The PDK used here is IHP SG13G2 with a modified .lib file: the timing, capacitance and power values were changed, while the .lef, .gds and wire RC files are unchanged. All results below are for the modified .lib, and differ from what the original PDK gives.

`src/rtl/ece453_avalon_master_pkg.sv`:
```
// Shared types and constants for the ece453 Avalon-MM master and its helpers.
package ece453_avalon_master_pkg;

  typedef enum logic [1:0] {
    ST_IDLE    = 2'd0,
    ST_REQ     = 2'd1,
    ST_WAIT_RD = 2'd2,
    ST_RSP     = 2'd3
  } state_t;

  localparam int WORD_BYTES      = 4;
  localparam int DEFAULT_TIMEOUT = 1024;

  // Counter width able to hold the value 'limit' itself; at least one bit.
  function automatic int cnt_width(input int limit);
    return (limit < 2) ? 1 : $clog2(limit + 1);
  endfunction

endpackage

```
`src/rtl/ece453_timeout_counter.sv`:
```
// Saturating cycle counter with clear/enable; expired goes high once LIMIT cycles
// have been counted since the last clear. LIMIT=0 never expires.
module ece453_timeout_counter
  import ece453_avalon_master_pkg::*;
#(
  parameter int LIMIT = DEFAULT_TIMEOUT
) (
  input  logic clk,
  input  logic reset,
  input  logic clear,
  input  logic enable,
  output logic expired
);

  localparam int            W       = cnt_width(LIMIT);
  localparam logic [W-1:0]  LIMIT_V = W'(LIMIT);
  localparam bit            ENABLED = (LIMIT != 0);

  logic [W-1:0] count_q;
  logic [W-1:0] count_d;

  assign expired = ENABLED && (count_q == LIMIT_V);

  always_comb begin
    count_d = count_q;
    if (clear) begin
      count_d = '0;
    end else if (enable && !expired) begin
      count_d = count_q + 1'b1;
    end
  end

  always_ff @(posedge clk) begin
    if (reset) begin
      count_q <= '0;
    end else begin
      count_q <= count_d;
    end
  end

endmodule

```
`src/rtl/ece453_avalon_master.sv`:
```
// Avalon-MM master: turns one command into N sequential word accesses, one at a
// time, and returns one response per word through a valid/ready response port.
module ece453_avalon_master
  import ece453_avalon_master_pkg::*;
#(
  parameter int ADDR_W  = 32,
  parameter int LEN_W   = 8,
  parameter int TIMEOUT = DEFAULT_TIMEOUT
) (
  input  logic              clk,
  input  logic              reset,
  input  logic              cmd_valid,
  output logic              cmd_ready,
  input  logic              cmd_write,
  input  logic [ADDR_W-1:0] cmd_address,
  input  logic [LEN_W-1:0]  cmd_len,
  input  logic [31:0]       cmd_wdata,
  input  logic [3:0]        cmd_byteenable,
  output logic [ADDR_W-1:0] master_address,
  output logic              master_read,
  output logic              master_write,
  output logic [31:0]       master_writedata,
  output logic [3:0]        master_byteenable,
  input  logic              master_waitrequest,
  input  logic [31:0]       master_readdata,
  input  logic              master_readdatavalid,
  output logic              rsp_valid,
  input  logic              rsp_ready,
  output logic [31:0]       rsp_data,
  output logic              rsp_error,
  output logic              rsp_last,
  output logic              busy,
  output logic [1:0]        dbg_state
);

  // Handshakes: cmd and rsp transfer on a cycle where valid && ready are both
  // high; valid and its payload never change while waiting for ready. The bus
  // request is held with stable address/data until waitrequest is low.

  localparam logic [ADDR_W-1:0] ALIGN_MASK = ~ADDR_W'(WORD_BYTES - 1);
  localparam logic [ADDR_W-1:0] ADDR_STEP  = ADDR_W'(WORD_BYTES);
  localparam logic [LEN_W-1:0]  ONE_WORD   = LEN_W'(1);

  state_t            state_q, state_d;
  logic [ADDR_W-1:0] addr_q, addr_d;
  logic [31:0]       wdata_q, wdata_d;
  logic [3:0]        be_q, be_d;
  logic              is_write_q, is_write_d;
  logic [LEN_W-1:0]  words_left_q, words_left_d;
  logic [31:0]       rsp_data_q, rsp_data_d;
  logic              rsp_error_q, rsp_error_d;

  logic to_clear;
  logic to_enable;
  logic to_expired;
  logic last_word;

  ece453_timeout_counter #(
    .LIMIT (TIMEOUT)
  ) u_timeout (
    .clk     (clk),
    .reset   (reset),
    .clear   (to_clear),
    .enable  (to_enable),
    .expired (to_expired)
  );

  assign last_word = (words_left_q == ONE_WORD) || rsp_error_q;

  always_comb begin
    state_d      = state_q;
    addr_d       = addr_q;
    wdata_d      = wdata_q;
    be_d         = be_q;
    is_write_d   = is_write_q;
    words_left_d = words_left_q;
    rsp_data_d   = rsp_data_q;
    rsp_error_d  = rsp_error_q;

    case (state_q)
      ST_IDLE: begin
        if (cmd_valid) begin
          is_write_d   = cmd_write;
          addr_d       = cmd_address & ALIGN_MASK;
          wdata_d      = cmd_wdata;
          be_d         = cmd_byteenable;
          words_left_d = (cmd_len == '0) ? ONE_WORD : cmd_len;
          rsp_data_d   = '0;
          rsp_error_d  = 1'b0;
          state_d      = ST_REQ;
        end
      end

      ST_REQ: begin
        if (to_expired) begin
          rsp_data_d  = '0;
          rsp_error_d = 1'b1;
          state_d     = ST_RSP;
        end else if (!master_waitrequest) begin
          if (is_write_q) begin
            rsp_data_d = '0;
            state_d    = ST_RSP;
          end else if (master_readdatavalid) begin
            // Zero-latency slave: data comes back with the accept.
            rsp_data_d = master_readdata;
            state_d    = ST_RSP;
          end else begin
            state_d = ST_WAIT_RD;
          end
        end
      end

      ST_WAIT_RD: begin
        if (to_expired) begin
          rsp_data_d  = '0;
          rsp_error_d = 1'b1;
          state_d     = ST_RSP;
        end else if (master_readdatavalid) begin
          rsp_data_d = master_readdata;
          state_d    = ST_RSP;
        end
      end

      ST_RSP: begin
        if (rsp_ready) begin
          words_left_d = words_left_q - 1'b1;
          if (last_word) begin
            state_d = ST_IDLE;
          end else begin
            addr_d  = addr_q + ADDR_STEP;
            state_d = ST_REQ;
          end
        end
      end

      default: state_d = ST_IDLE;
    endcase
  end

  // The timeout window restarts every time REQ or WAIT_RD is entered.
  assign to_clear  = (state_d != state_q);
  assign to_enable = (state_q == ST_REQ) || (state_q == ST_WAIT_RD);

  always_ff @(posedge clk) begin
    if (reset) begin
      state_q      <= ST_IDLE;
      addr_q       <= '0;
      wdata_q      <= '0;
      be_q         <= '0;
      is_write_q   <= 1'b0;
      words_left_q <= '0;
      rsp_data_q   <= '0;
      rsp_error_q  <= 1'b0;
    end else begin
      state_q      <= state_d;
      addr_q       <= addr_d;
      wdata_q      <= wdata_d;
      be_q         <= be_d;
      is_write_q   <= is_write_d;
      words_left_q <= words_left_d;
      rsp_data_q   <= rsp_data_d;
      rsp_error_q  <= rsp_error_d;
    end
  end

  assign cmd_ready         = (state_q == ST_IDLE);
  assign busy              = (state_q != ST_IDLE);
  assign dbg_state         = state_q;
  assign master_address    = addr_q;
  assign master_writedata  = wdata_q;
  assign master_byteenable = be_q;
  assign master_read       = (state_q == ST_REQ) && !is_write_q && !to_expired;
  assign master_write      = (state_q == ST_REQ) &&  is_write_q && !to_expired;
  assign rsp_valid         = (state_q == ST_RSP);
  assign rsp_data          = rsp_data_q;
  assign rsp_error         = rsp_valid && rsp_error_q;
  assign rsp_last          = rsp_valid && last_word;

endmodule
```
`config.mk`:
```
export PLATFORM = ihp-sg13g2
export DESIGN_NAME = ece453_avalon_master
export DESIGN_NICKNAME = d
export VERILOG_FILES = /design/src/rtl/ece453_avalon_master_pkg.sv /design/src/rtl/ece453_timeout_counter.sv /design/src/rtl/ece453_avalon_master.sv
export SDC_FILE = /design/constraint.sdc
export NUM_CORES = 1
export LEC_CHECK = 0
export ABC_AREA = 1
export BUFFER_PORTS_ARGS = -buffer_cell sg13g2_buf_1
export CORE_UTILIZATION = 45
export DETAILED_ROUTE_END_ITERATION = 7
export LIB_FILES = /design/modified/sg13g2_stdcell_typ_1p20V_25C.lib
export PLACE_DENSITY = 0.77
export SLEW_MARGIN = 25
export SYNTH_ARGS = -nofsm -noshare
export SYNTH_HDL_FRONTEND = slang
export SYNTH_SLANG_ARGS = --single-unit
```
`constraint.sdc`:
```
create_clock -name clk -period 7 [get_ports clk]
set_input_delay 0.7 -clock clk [delete_from_list [all_inputs] [get_ports clk]]
set_output_delay 0.7 -clock clk [all_outputs]
set_load 0.01 [all_outputs]
```
`ihp-sg13g2_excerpts/config.mk`:
```
# Excerpt of ihp-sg13g2/config.mk
# A value set with ?= is a default, which the design's own settings replace.
export DONT_USE_CELLS += \
sg13g2_lgcp_1 \
sg13g2_sighold \
sg13g2_slgcp_1 \
sg13g2_dfrbp_2
export IO_PLACER_V ?= Metal2
export IO_PLACER_H ?= Metal3
export CORE_MARGIN ?= 17.5
export PLACE_DENSITY ?= 0.65
export MIN_ROUTING_LAYER    ?= Metal2
export MAX_ROUTING_LAYER    ?= Metal5
```
`ihp-sg13g2_excerpts/tech.lef`:
```
# Excerpt of ihp-sg13g2/lef/sg13g2_tech.lef
LAYER Metal2
  TYPE ROUTING ;
  DIRECTION VERTICAL ;
  PITCH 0.48 ;
  WIDTH 0.20 ;
END Metal2
LAYER Metal3
  TYPE ROUTING ;
  DIRECTION HORIZONTAL ;
  PITCH 0.42 ;
  WIDTH 0.20 ;
END Metal3
LAYER Metal4
  TYPE ROUTING ;
  DIRECTION VERTICAL ;
  PITCH 0.48 ;
  WIDTH 0.20 ;
END Metal4
LAYER Metal5
  TYPE ROUTING ;
  DIRECTION HORIZONTAL ;
  PITCH 0.42 ;
  WIDTH 0.20 ;
END Metal5
# Excerpt of ihp-sg13g2/lef/sg13g2_stdcell.lef
SITE CoreSite
  CLASS CORE ;
  SIZE 0.48 BY 3.78 ;
END CoreSite
```
`ihp-sg13g2_excerpts/setRC.tcl`:
```
# Excerpt of ihp-sg13g2/setRC.tcl
# kohm/um and pF/um, for estimates until the routed wires are extracted.
set_layer_rc -layer Metal2 -resistance 2.53519E-03 -capacitance 1.69121E-04
set_layer_rc -layer Metal3 -resistance 1.54329E-03 -capacitance 1.82832E-04
set_layer_rc -layer Metal4 -resistance 6.31424E-04 -capacitance 1.66454E-04
set_layer_rc -layer Metal5 -resistance 6.84051E-04 -capacitance 8.57431E-05
set_wire_rc -signal -resistance 2.07259E-03 -capacitance 1.73072E-04
set_wire_rc -clock -resistance 2.48603E-03 -capacitance 1.44812E-04
```
`ihp-sg13g2_excerpts/modified/cells.lib`:
```
/* modified .lib (not the original values) */
/* Excerpt of the modified library that the flow read. Cells: for some kinds of gate, the type with
   the most total area after synthesis (run 1). It also covers part of the worst setup path after
   synthesis (run 1). Delay tables are given for some arcs of that path, cut to the rows and columns
   near its slews and loads. Further tables are examples, with their first few index points only.
   Other cells, attributes and tables are omitted. */
/* /design/modified/sg13g2_stdcell_typ_1p20V_25C.lib (modified) */
library (sg13g2_stdcell_typ_1p20V_25C) {
  delay_model : table_lookup;
  capacitive_load_unit (1,pf);
  leakage_power_unit : "1pW";
  time_unit : "1ns";
  voltage_unit : "1V";
  nom_voltage : 1.2;
  power_lut_template (POWER_7x7ds1) {
    variable_1 : input_transition_time;
    variable_2 : total_output_net_capacitance;
  }
  lu_table_template (TIMING_DELAY_7x7ds1) {
    variable_1 : input_net_transition;
    variable_2 : total_output_net_capacitance;
  }
  power_lut_template (passive_POWER_7x1ds1) {
    variable_1 : input_transition_time;
  }
  cell (sg13g2_a21oi_1) {
    area : 9.072;
    cell_leakage_power : 78.9891;
    pin (Y) {
      direction : "output";
      function : "!((A1*A2)+B1)";
      max_capacitance : 0.3;
      timing () {
        related_pin : "A1";
        timing_sense : negative_unate;
        timing_type : combinational;
        cell_rise (TIMING_DELAY_7x7ds1) {
          index_1 ("0.0186, 0.0966, 0.174");
          index_2 ("0.001, 0.0234, 0.039");
          values ( \
            "0.050663, 0.192999, 0.290235", \
            "0.0784596, 0.228055, 0.325749", \
            "0.0936755, 0.257528, 0.356465" \
          );
        }
      }
      internal_power () {
        related_pin : "B1";
        rise_power (POWER_7x7ds1) {
          index_1 ("0.0186, 0.0966, 0.174");
          index_2 ("0.001, 0.0234");
          values ( \
            "0.00185202, 0.00222153", \
            "0.00180293, 0.00201601", \
            "0.0019301, 0.00195279" \
          );
        }
      }
    }
    pin (A1) {
      direction : "input";
      capacitance : 0.00295364;
    }
    pin (A2) {
      direction : "input";
      capacitance : 0.0029885;
    }
    pin (B1) {
      direction : "input";
      capacitance : 0.00282072;
    }
  }
  cell (sg13g2_and3_1) {
    area : 12.7008;
    cell_leakage_power : 137.862;
    pin (X) {
      direction : "output";
      function : "(A*B*C)";
      max_capacitance : 0.3;
      timing () {
        related_pin : "A";
        timing_sense : positive_unate;
        timing_type : combinational;
        cell_rise (TIMING_DELAY_7x7ds1) {
          index_1 ("0.0186, 0.0966, 0.174");
          index_2 ("0.001, 0.0234");
          values ( \
            "0.167215, 0.307845", \
            "0.226362, 0.367941", \
            "0.269419, 0.413854" \
          );
        }
      }
    }
    pin (A) {
      direction : "input";
      capacitance : 0.001775;
    }
    pin (B) {
      direction : "input";
      capacitance : 0.00176009;
    }
    pin (C) {
      direction : "input";
      capacitance : 0.00176574;
    }
  }
  cell (sg13g2_buf_1) {
    area : 7.2576;
    cell_leakage_power : 81.6346;
    pin (X) {
      direction : "output";
      function : "A";
      max_capacitance : 0.3;
      timing () {
        related_pin : "A";
        timing_sense : positive_unate;
        timing_type : combinational;
        cell_rise (TIMING_DELAY_7x7ds1) {
          index_1 ("0.0186, 0.0966");
          index_2 ("0.001, 0.0234");
          values ( \
            "0.055168, 0.128", \
            "0.0921015, 0.165643" \
          );
        }
      }
    }
    pin (A) {
      direction : "input";
      capacitance : 0.00235393;
    }
  }
  cell (sg13g2_dfrbpq_1) {
    area : 48.9888;
    cell_leakage_power : 439.044;
    pin (Q) {
      direction : "output";
      function : "IQ";
      max_capacitance : 0.3;
      timing () {
        related_pin : "CLK";
        timing_sense : non_unate;
        timing_type : rising_edge;
        cell_rise (TIMING_DELAY_7x7ds1) {
          index_1 ("0.0186, 0.0966, 0.174");
          index_2 ("0.001, 0.0234");
          values ( \
            "0.209458, 0.296885", \
            "0.259803, 0.348001", \
            "0.2942, 0.382235" \
          );
        }
      }
    }
    pin (CLK) {
      direction : "input";
      capacitance : 0.00252041;
      internal_power () {
        rise_power (passive_POWER_7x1ds1) {
          index_1 ("0.0186, 0.0966");
          values ( \
            "0.00972118, 0.00938124" \
          );
        }
      }
    }
    pin (D) {
      direction : "input";
      capacitance : 0.00129185;
    }
    pin (RESET_B) {
      direction : "input";
      capacitance : 0.00462886;
    }
    ff (IQ,IQN) {
      clear : "RESET_B'";
      clocked_on : "CLK";
      next_state : "D";
    }
  }
  cell (sg13g2_inv_1) {
    area : 5.4432;
    cell_leakage_power : 72.4537;
    pin (Y) {
      direction : "output";
      function : "!(A)";
      max_capacitance : 0.3;
      timing () {
        related_pin : "A";
        timing_sense : negative_unate;
        timing_type : combinational;
        cell_fall (TIMING_DELAY_7x7ds1) {
          index_1 ("0.0966, 0.174, 0.3294");
          index_2 ("0.001, 0.0234");
          values ( \
            "0.0634947, 0.18856", \
            "0.0806509, 0.243032", \
            "0.102349, 0.324544" \
          );
        }
      }
    }
    pin (A) {
      direction : "input";
      capacitance : 0.00206456;
    }
  }
  cell (sg13g2_nand2_1) {
    area : 7.2576;
    cell_leakage_power : 49.5598;
    pin (Y) {
      direction : "output";
      function : "!(A*B)";
      max_capacitance : 0.3;
    }
    pin (A) {
      direction : "input";
      capacitance : 0.00245304;
    }
    pin (B) {
      direction : "input";
      capacitance : 0.0025314;
    }
  }
  cell (sg13g2_nand2_2) {
    area : 10.8864;
    pin (Y) {
      direction : "output";
      function : "!(A*B)";
      max_capacitance : 0.6;
      timing () {
        related_pin : "A";
        timing_sense : negative_unate;
        timing_type : combinational;
        cell_fall (TIMING_DELAY_7x7ds1) {
          index_1 ("0.0966, 0.174, 0.3294");
          index_2 ("0.001, 0.0468");
          values ( \
            "0.0734829, 0.256526", \
            "0.0912937, 0.310823", \
            "0.115267, 0.39625" \
          );
        }
      }
    }
    pin (A) {
      direction : "input";
      capacitance : 0.00475288;
    }
    pin (B) {
      direction : "input";
      capacitance : 0.00485616;
    }
  }
  cell (sg13g2_nor2_1) {
    area : 7.2576;
    cell_leakage_power : 67.9973;
    pin (Y) {
      direction : "output";
      function : "!(A+B)";
      max_capacitance : 0.3;
    }
    pin (A) {
      direction : "input";
      capacitance : 0.00279743;
    }
    pin (B) {
      direction : "input";
      capacitance : 0.00268554;
    }
  }
  cell (sg13g2_nor2_2) {
    area : 10.8864;
    pin (Y) {
      direction : "output";
      function : "!(A+B)";
      max_capacitance : 0.3;
      timing () {
        related_pin : "B";
        timing_sense : negative_unate;
        timing_type : combinational;
        cell_rise (TIMING_DELAY_7x7ds1) {
          index_1 ("0.0186, 0.0966, 0.174, 0.3294");
          index_2 ("0.001, 0.0234");
          values ( \
            "0.0347882, 0.111235", \
            "0.0577751, 0.149231", \
            "0.0696035, 0.181007", \
            "0.0860075, 0.229597" \
          );
        }
      }
    }
    pin (A) {
      direction : "input";
      capacitance : 0.00533905;
    }
    pin (B) {
      direction : "input";
      capacitance : 0.00515597;
    }
  }
  cell (sg13g2_o21ai_1) {
    area : 9.072;
    cell_leakage_power : 70.9184;
    pin (Y) {
      direction : "output";
      function : "!((A1+A2)*B1)";
      max_capacitance : 0.3;
      timing () {
        related_pin : "A1";
        timing_sense : negative_unate;
        timing_type : combinational;
        cell_rise (TIMING_DELAY_7x7ds1) {
          index_1 ("0.0186, 0.0966, 0.174");
          index_2 ("0.001, 0.0234");
          values ( \
            "0.0882308, 0.295188", \
            "0.12586, 0.337962", \
            "0.150327, 0.37457" \
          );
        }
      }
      internal_power () {
        related_pin : "B1";
        rise_power (POWER_7x7ds1) {
          index_1 ("0.0186, 0.0966");
          index_2 ("0.001, 0.0234");
          values ( \
            "0.0021922, 0.00285698", \
            "0.00199367, 0.00255146" \
          );
        }
      }
    }
    pin (A1) {
      direction : "input";
      capacitance : 0.00266352;
    }
    pin (A2) {
      direction : "input";
      capacitance : 0.00263907;
    }
    pin (B1) {
      direction : "input";
      capacitance : 0.00253561;
    }
  }
  cell (sg13g2_or2_1) {
    area : 9.072;
    cell_leakage_power : 112.597;
    pin (X) {
      direction : "output";
      function : "(A+B)";
      max_capacitance : 0.3;
      timing () {
        related_pin : "A";
        timing_sense : positive_unate;
        timing_type : combinational;
        cell_rise (TIMING_DELAY_7x7ds1) {
          index_1 ("0.0186, 0.0966, 0.174");
          index_2 ("0.001, 0.0234");
          values ( \
            "0.071022, 0.15415", \
            "0.117848, 0.201635", \
            "0.148046, 0.232929" \
          );
        }
      }
    }
    pin (A) {
      direction : "input";
      capacitance : 0.001975;
    }
    pin (B) {
      direction : "input";
      capacitance : 0.0018377;
    }
  }
  cell (sg13g2_tiehi) {
    area : 7.2576;
    cell_leakage_power : 55.1628;
    pin (L_HI) {
      direction : "output";
      function : "1";
    }
  }
  cell (sg13g2_xnor2_1) {
    area : 14.5152;
    cell_leakage_power : 130.494;
    pin (Y) {
      direction : "output";
      function : "!(A^B)";
      max_capacitance : 0.3;
      timing () {
        related_pin : "A";
        timing_sense : non_unate;
        timing_type : combinational;
        cell_rise (TIMING_DELAY_7x7ds1) {
          index_1 ("0.0186, 0.0966, 0.174");
          index_2 ("0.001, 0.0234");
          values ( \
            "0.0576599, 0.1976", \
            "0.0868541, 0.231698", \
            "0.10499, 0.261149" \
          );
        }
      }
    }
    pin (A) {
      direction : "input";
      capacitance : 0.00590288;
    }
    pin (B) {
      direction : "input";
      capacitance : 0.00534273;
    }
  }
}
```
Results with the modified .lib:
# ---- The excerpt's cells in the synthesized netlist (run 1)
# lib_cell count area_um2
set synth_cell_usage {}
lappend synth_cell_usage {dfrbpq_1 121 5927.6}
lappend synth_cell_usage {a21oi_1 115 1043.3}
lappend synth_cell_usage {o21ai_1 103 934.4}
lappend synth_cell_usage {inv_1 153 832.8}
lappend synth_cell_usage {nor2_1 66 479.0}
lappend synth_cell_usage {buf_1 52 377.4}
lappend synth_cell_usage {xnor2_1 14 203.2}
lappend synth_cell_usage {nand2_1 25 181.4}
lappend synth_cell_usage {nand2_2 6 65.3}
lappend synth_cell_usage {nor2_2 3 32.7}
lappend synth_cell_usage {or2_1 2 18.1}
lappend synth_cell_usage {and3_1 1 12.7}
lappend synth_cell_usage {tiehi 1 7.3}
lappend synth_cell_usage {{other types (15)} 105 1244.5}
lappend synth_cell_usage {total 767 11359.8}

# ---- Slew, load and delay along the worst setup path after synthesis (run 1)
# Ideal clock, no wire load.
dict set report synth_launch {
  path_kind {reg-to-reg}
  launch_clock_arrival_ns 0.0000
}
# lib_cell pins edges in_slew_ns load_pF cell_delay_ns
set synth_path_arcs {}
lappend synth_path_arcs {dfrbpq_1 {CLK -> Q} {rise -> rise} 0.0000 0.0176 0.2621}
lappend synth_path_arcs {inv_1 {A -> Y} {rise -> fall} 0.1084 0.0081 0.1074}
lappend synth_path_arcs {nor4_2 {B -> Y} {fall -> rise} 0.0757 0.0135 0.2246}
lappend synth_path_arcs {nand3_1 {A -> Y} {rise -> fall} 0.2007 0.0130 0.2750}
lappend synth_path_arcs {nor4_2 {D -> Y} {fall -> rise} 0.2328 0.0069 0.1712}
lappend synth_path_arcs {nand2_2 {A -> Y} {rise -> fall} 0.1630 0.0105 0.1333}
lappend synth_path_arcs {nor4_2 {D -> Y} {fall -> rise} 0.1009 0.0130 0.1797}
lappend synth_path_arcs {nand2_2 {A -> Y} {rise -> fall} 0.1961 0.0129 0.1538}
lappend synth_path_arcs {nor4_2 {D -> Y} {fall -> rise} 0.1181 0.0122 0.1794}
lappend synth_path_arcs {nand2_2 {A -> Y} {rise -> fall} 0.1916 0.0129 0.1526}
lappend synth_path_arcs {nor4_2 {D -> Y} {fall -> rise} 0.1171 0.0146 0.1961}
lappend synth_path_arcs {nand3_1 {A -> Y} {rise -> fall} 0.2133 0.0103 0.2486}
lappend synth_path_arcs {nor2_2 {B -> Y} {fall -> rise} 0.2065 0.0102 0.1215}
lappend synth_path_arcs {nand2_2 {A -> Y} {rise -> fall} 0.1015 0.0079 0.1027}
lappend synth_path_arcs {nor2_1 {B -> Y} {fall -> rise} 0.0765 0.0028 0.0711}
lappend synth_path_arcs {nor2_1 {B -> Y} {rise -> fall} 0.0593 0.0050 0.0498}
lappend synth_path_arcs {nor3_2 {C -> Y} {fall -> rise} 0.0490 0.0028 0.0710}
lappend synth_path_arcs {nor2b_1 {A -> Y} {rise -> fall} 0.0664 0.0050 0.0525}
lappend synth_path_arcs {nor2_2 {B -> Y} {fall -> rise} 0.0360 0.0013 0.0409}
dict set report synth_path_end {
  arrival_time_ns 2.7935
  required_time_ns 6.8389
  path_slack_ns 4.0454
}

Results with the modified .lib:
==> results.sh, run 1 <==
export IMPL_fin_nets=1288
export IMPL_cts_buffers=49
export IMPL_critPathArrivalTime_ns=3.81
export IMPL_port_buffers=219
export IMPL_path_cells="nand2_2 -> nor4_2 -> nand3_1 -> nor4_2 -> nand2_2 -> nor4_2 -> nand2_2 -> nor4_2 -> nand2_2 -> nor4_2 -> nand3_1 -> nor2_2 -> nand2_2 -> nor2_1 -> nor2_1 -> nor3_2 -> nor2b_1 -> nor2_2"
export IMPL_synthCells=767
export IMPL_avgSynthCellArea_um2=14.81
export IMPL_fin_worst_skew_ns=0.005379
export IMPL_cts_resized_gates=0
export IMPL_grt_max_degree=17
export IMPL_status="finished, violations left"
export IMPL_gp_congestion=0.5987
export IMPL_critPathKind="reg2reg"
export IMPL_ys_types=28
export IMPL_root_buffer="buf_8"
export IMPL_grt_pass1_wl_um=39800
export IMPL_violations="fanout limit"
export IMPL_synth_main_ff_cell="dfrbpq_1"
export IMPL_drt_initial_drc_count=306
export IMPL_synth_most_common_cell="inv_1"
export IMPL_die_area_um2=37590
export IMPL_clkSinkCount=121
export IMPL_fin_cells=1178
export IMPL_dr_pass1_iters=5
export IMPL_rsz0062_at_grt="no"
export IMPL_drc_errors=0
export IMPL_cts_tree="built"
export IMPL_start_util_pct=46.27
export IMPL_viasPerCell=5.143
export IMPL_post_route_period_util_pct=50.81
export IMPL_dp_hpwl_um=20770
export IMPL_syn_to_final_growth_pct=36.46
export IMPL_dp_cells=1122
export IMPL_diodes=0
export IMPL_crit_fanout=4
export IMPL_dieWidth_um=193.9
export IMPL_synth_seq_area_share_pct=52.18
export IMPL_maxCapViolCount=0
export IMPL_htreeDepth=5
export IMPL_rows=41
export IMPL_clkTransAtPathRegs_ns=0.03
export IMPL_worstMarginPinSlew_ns=0.3658
export IMPL_ir_worst_vdd_uv=2351
export IMPL_synthTopCellsByArea="dfrbpq_1 52%, a21oi_1 9.2%, o21ai_1 8.2%"
export IMPL_tap_cells=0
export IMPL_wl_per_cell_um=21.95
export IMPL_grt_usage_pct=9.205
export IMPL_min_path_type="reg2reg"
export IMPL_power_density_nw_per_um2=153.5
export IMPL_drive_gt1_share_pct=6.197
export IMPL_synth_seq_cells=121
export IMPL_netlist_area_um2=11360
export IMPL_yosysWarnings=1
export IMPL_postCtsSetupBuffers=0
export IMPL_leakage_uw=0.5790
export IMPL_fanout_violations=1
export IMPL_postCtsHoldBufs=0
export IMPL_clockBufferDepth=3
export IMPL_start_kind="flop"
export IMPL_required_ns=7.26
export IMPL_setup_violations=0
export IMPL_core_um2=24550
export IMPL_yosysTopAreaCell="dfrbpq_1"
export IMPL_worst_path_max_delay_cell="nand3_1"
export IMPL_yosys_area_top_type_share_pct=52.18
export IMPL_min_period_ns=3.557
export IMPL_num_vias=6058
export IMPL_routed_wl_um=25860
export IMPL_die_y_um=193.9
export IMPL_ant_nets=0
export IMPL_slew_headroom_pct=85.41
export IMPL_antenna_found_initial=0
export IMPL_final_util_pct=63.15
export IMPL_critPathMaxStageDelay_ns=0.43
export IMPL_fin_setup_tns_ns=0
export IMPL_clk_latency_ns=0.42
export IMPL_io_pins=224
export IMPL_grt_pass1_vias=6179
export IMPL_finalMaxSlewViolations=0
export IMPL_grt_overflow=0
export IMPL_finalHoldViolations=0
export IMPL_cp_end_kind="flop"
export IMPL_fmax_ghz=0.2812
export IMPL_ys_top_cells_by_count="153 x inv_1, 121 x dfrbpq_1, 115 x a21oi_1"
==> power by group <==
group          internal, uW  switching, uW
logic                   103            157
clock network           919            263
registers               908           29.3
==> stage by stage <==
stage	area, um2	hold slack (ns)	setup WS (ns)	power, uW
after floorplan	12240	0.3553	4.045	1087
final	15500	0.3831	3.443	2379
after global placement	13930	0.3711	3.678	1195
after global routing	15500	0.3979	2.966	2466
after detailed placement	13930	0.3750	3.503	1203
after CTS	15500	0.3852	3.460	2392
==> routing by layer <==
metal	part of all wire, %	wire, um	track usage (%)
Metal2	54	14050	23.48
Metal4	2.6	671	0
Metal5	0	0	0
Metal3	43	11140	14.28
==> area by class of cell <==
cell class	count	area, um2
Tie cell	123	892.7
Timing Repair Buffer	287	2083
Multi-Input combinational cell	437	4191
Inverter	154	840.1
Clock buffer	56	1568
Fill cell	1324	9047
Sequential cell	121	5928
==> registers in the layout, summed over array words and instances (netlist names) <==
signal             cells
dbg_state              2
u_timeout.count_q     11
master_writedata      32
words_left_q           8
is_write_q             1
rsp_data              32
rsp_error_q            1
master_byteenable      4
master_address        30
==> path summary, 6_finish.rpt <==
kind	from	to	slack (ns)	cells past startpoint
max	master_address[3]	master_address[29]	3.44	18
min	master_byteenable[1]	master_byteenable[1]	0.38	2
max reg2reg	master_address[3]	master_address[29]	3.44	18
min reg2reg	master_byteenable[1]	master_byteenable[1]	0.38	2
==> critical path: cells and delay by family, from the launching register on <==
kind,cells,cell delay [ns]
DFF,1,0.27
and+or+nand+nor,18,3.13
==> placed cells by master (no fill, tap or decap), types with 9 or more instances in the layout <==
cell / n
dfrbpq_1: 121
buf_8: 33
buf_16: 16
nand2_1: 25
nor2_1: 66
nor2b_1: 15
a221oi_1: 34
o21ai_1: 103
nor3_1: 20
buf_1: 287
nand3_1: 9
xnor2_1: 14
tiehi: 121
inv_1: 153
a21oi_1: 115
==> cell families (layout without fill, tap and decap cells) <==
kind of cell | after synthesis | in the layout | share of synthesized area [%]
compound gates | 258 | 258 | 22.34
xor+xnor | 14 | 14 | 1.789
buf+inv | 207 | 497 | 10.80
flops | 121 | 121 | 52.18
other cells | 2 | 123 | 0.1278
simple gates | 165 | 165 | 12.76
Power figures use the tool's default switching activity.
==> run 2: changes to the inputs <==
==> constraint.sdc (replaced) <==
create_clock -name clk -period 3.35 [get_ports clk]
set_input_delay 0.335 -clock clk [delete_from_list [all_inputs] [get_ports clk]]
set_output_delay 0.335 -clock clk [all_outputs]
set_load 0.01 [all_outputs]
Results with the modified .lib:
==> results.sh, run 2 (synthesized netlist as in run 1, its figures left out) <==
export IMPL_status="finished, violations left"
export IMPL_violations="fanout limit"
export IMPL_setup_violations=0
export IMPL_die_area_um2=37590
export IMPL_dieWidth_um=193.9
export IMPL_io_pins=224
export IMPL_start_util_pct=46.27
export IMPL_grt_pass1_wl_um=39790
export IMPL_post_route_period_util_pct=95.22
export IMPL_drt_initial_drc_count=312
export IMPL_clk_latency_ns=0.42
export IMPL_fanout_violations=1
export IMPL_worstMarginPinSlew_ns=0.4412
export IMPL_min_period_ns=3.190
export IMPL_rows=41
export IMPL_min_path_type="in2reg"
export IMPL_clkSinkCount=121
export IMPL_required_ns=3.61
export IMPL_antenna_found_initial=0
export IMPL_grt_max_degree=17
export IMPL_ant_nets=0
export IMPL_drc_errors=0
export IMPL_min_path_cells=3
export IMPL_wl_metal3_um=11600
export IMPL_dp_hpwl_um=20750
export IMPL_critPathKind="reg2reg"
export IMPL_finalMaxSlewViolations=0
export IMPL_wl_per_cell_um=21.90
export IMPL_grt_overflow=0
export IMPL_mostFrequentLayoutCell="buf_1"
export IMPL_fin_worst_skew_ns=0.008692
export IMPL_fin_setup_tns_ns=0
export IMPL_cp_end_kind="flop"
export IMPL_leakage_uw=0.5776
export IMPL_critPathArrivalTime_ns=3.45
export IMPL_dpl_cell_area_um2=13940
export IMPL_syn_to_final_growth_pct=37.34
export IMPL_core_um2=24550
export IMPL_viasPerCell=5.118
export IMPL_final_util_pct=63.56
export IMPL_port_buffers=219
export IMPL_dr_wl_metal4_um=615
export IMPL_total_power_uw=4973
export IMPL_htreeDepth=5
export IMPL_cts_buffers=49
export IMPL_layout_common_cells="300 x buf_1, 152 x inv_1, 121 x tiehi"
export IMPL_die_y_um=193.9
export IMPL_wl_metal2_um=13870
export IMPL_dr_pass1_iters=4
export IMPL_slew_headroom_pct=82.40
export IMPL_ir_worst_vdd_uv=5203
export IMPL_r2r_cells=17
export IMPL_drive_gt1_share_pct=6.381
export IMPL_crit_fanout=4
export IMPL_num_vias=6096
export IMPL_grt_pass1_vias=6160
export IMPL_root_buffer="buf_8"
export IMPL_diodes=0
export IMPL_grt_usage_pct=9.216
export IMPL_routed_wl_um=26090
export IMPL_fmax_ghz=0.3135
export IMPL_maxCapViolCount=0
export IMPL_clockBufferDepth=3
export IMPL_start_kind="flop"
export IMPL_clkTransAtPathRegs_ns=0.03
export IMPL_dp_cells=1123
export IMPL_fin_cells=1191
export IMPL_fill_cells=1304
export IMPL_finalInstanceArea_um2=15600
export IMPL_gp_congestion=0.5857
export IMPL_tap_cells=0
export IMPL_finalHoldViolations=0
export IMPL_power_density_nw_per_um2=318.8
export IMPL_cts_tree="built"
export IMPL_fin_nets=1301
==> run 2: cell types whose count changed in the layout (fill, tap and decap cells not counted), sizes merged <==
| cell | delta |
|---|---|
| buf | +13 |
==> run 2: final timing paths <==
path                   startpoint                   end  slack [ns]
min reg2reg  master_writedata[23]  master_writedata[23]        0.38
min           master_readdata[12]          rsp_data[12]        0.13
max             master_address[3]    master_address[28]        0.16
max reg2reg     master_address[3]    master_address[28]        0.16
==> run 2: what timing repair did <==
item	CTS	global route
setup endpoints to repair	0	5
resized for setup	0	3
setup buffers	0	12
hold buffers	0	0
==> run 2: layout make-up <==
cell class | count | area [um2] | area share (%)
clock buffer | 56 | 1568 | 10.05
inverter | 154 | 841.9 | 5.396
multi-input combinational | 437 | 4191 | 26.86
sequential | 121 | 5931 | 38.02
tie | 123 | 892.7 | 5.722
timing repair buffer | 300 | 2177 | 13.96
==> run 2: per-layer routing <==
metal	vias to the layer above	GRT usage (%)	share of wire, %
Metal1	3346	-	-
Metal2	2644	22.99	53
Metal3	106	14.70	44
Metal4	0	0	2.4
Metal5	-	0	0
==> run 2: where the power goes <==
| group | internal (uW) | switching [uW] | total, uW |
|---|---|---|---|
| Combinational | 213 | 328 | 541 |
| Clock | 1920 | 553 | 2470 |
| Sequential | 1900 | 60.4 | 1960 |
| Total | 4030 | 941 | 4970 |
==> run 2: through the flow <==
step           setup WS (ns)  hold slack, ns
2_1_floorplan         0.3954          0.3553
3_3_place_gp          0.3386          0.3698
3_5_place_dp          0.2473          0.3743
4_1_cts               0.1437          0.1116
5_1_grt             -0.09131          0.1110
6_report              0.1600          0.1349
==> run 2: worst max-delay path: stages (launching register included) <==
cell,delay [ns]
dfrbpq_1,0.26
nand2_2,0.13
nor4_2,0.15
nand3_1,0.23
nor4_2,0.19
nand2_2,0.14
nor4_2,0.23
nand2_2,0.18
nor4_2,0.22
nand2_2,0.17
nor4_2,0.24
nand3_1,0.29
nor2_2,0.15
nand2_2,0.11
xnor2_1,0.10
a21oi_1,0.09
nor2_1,0.09
nor2_2,0.04
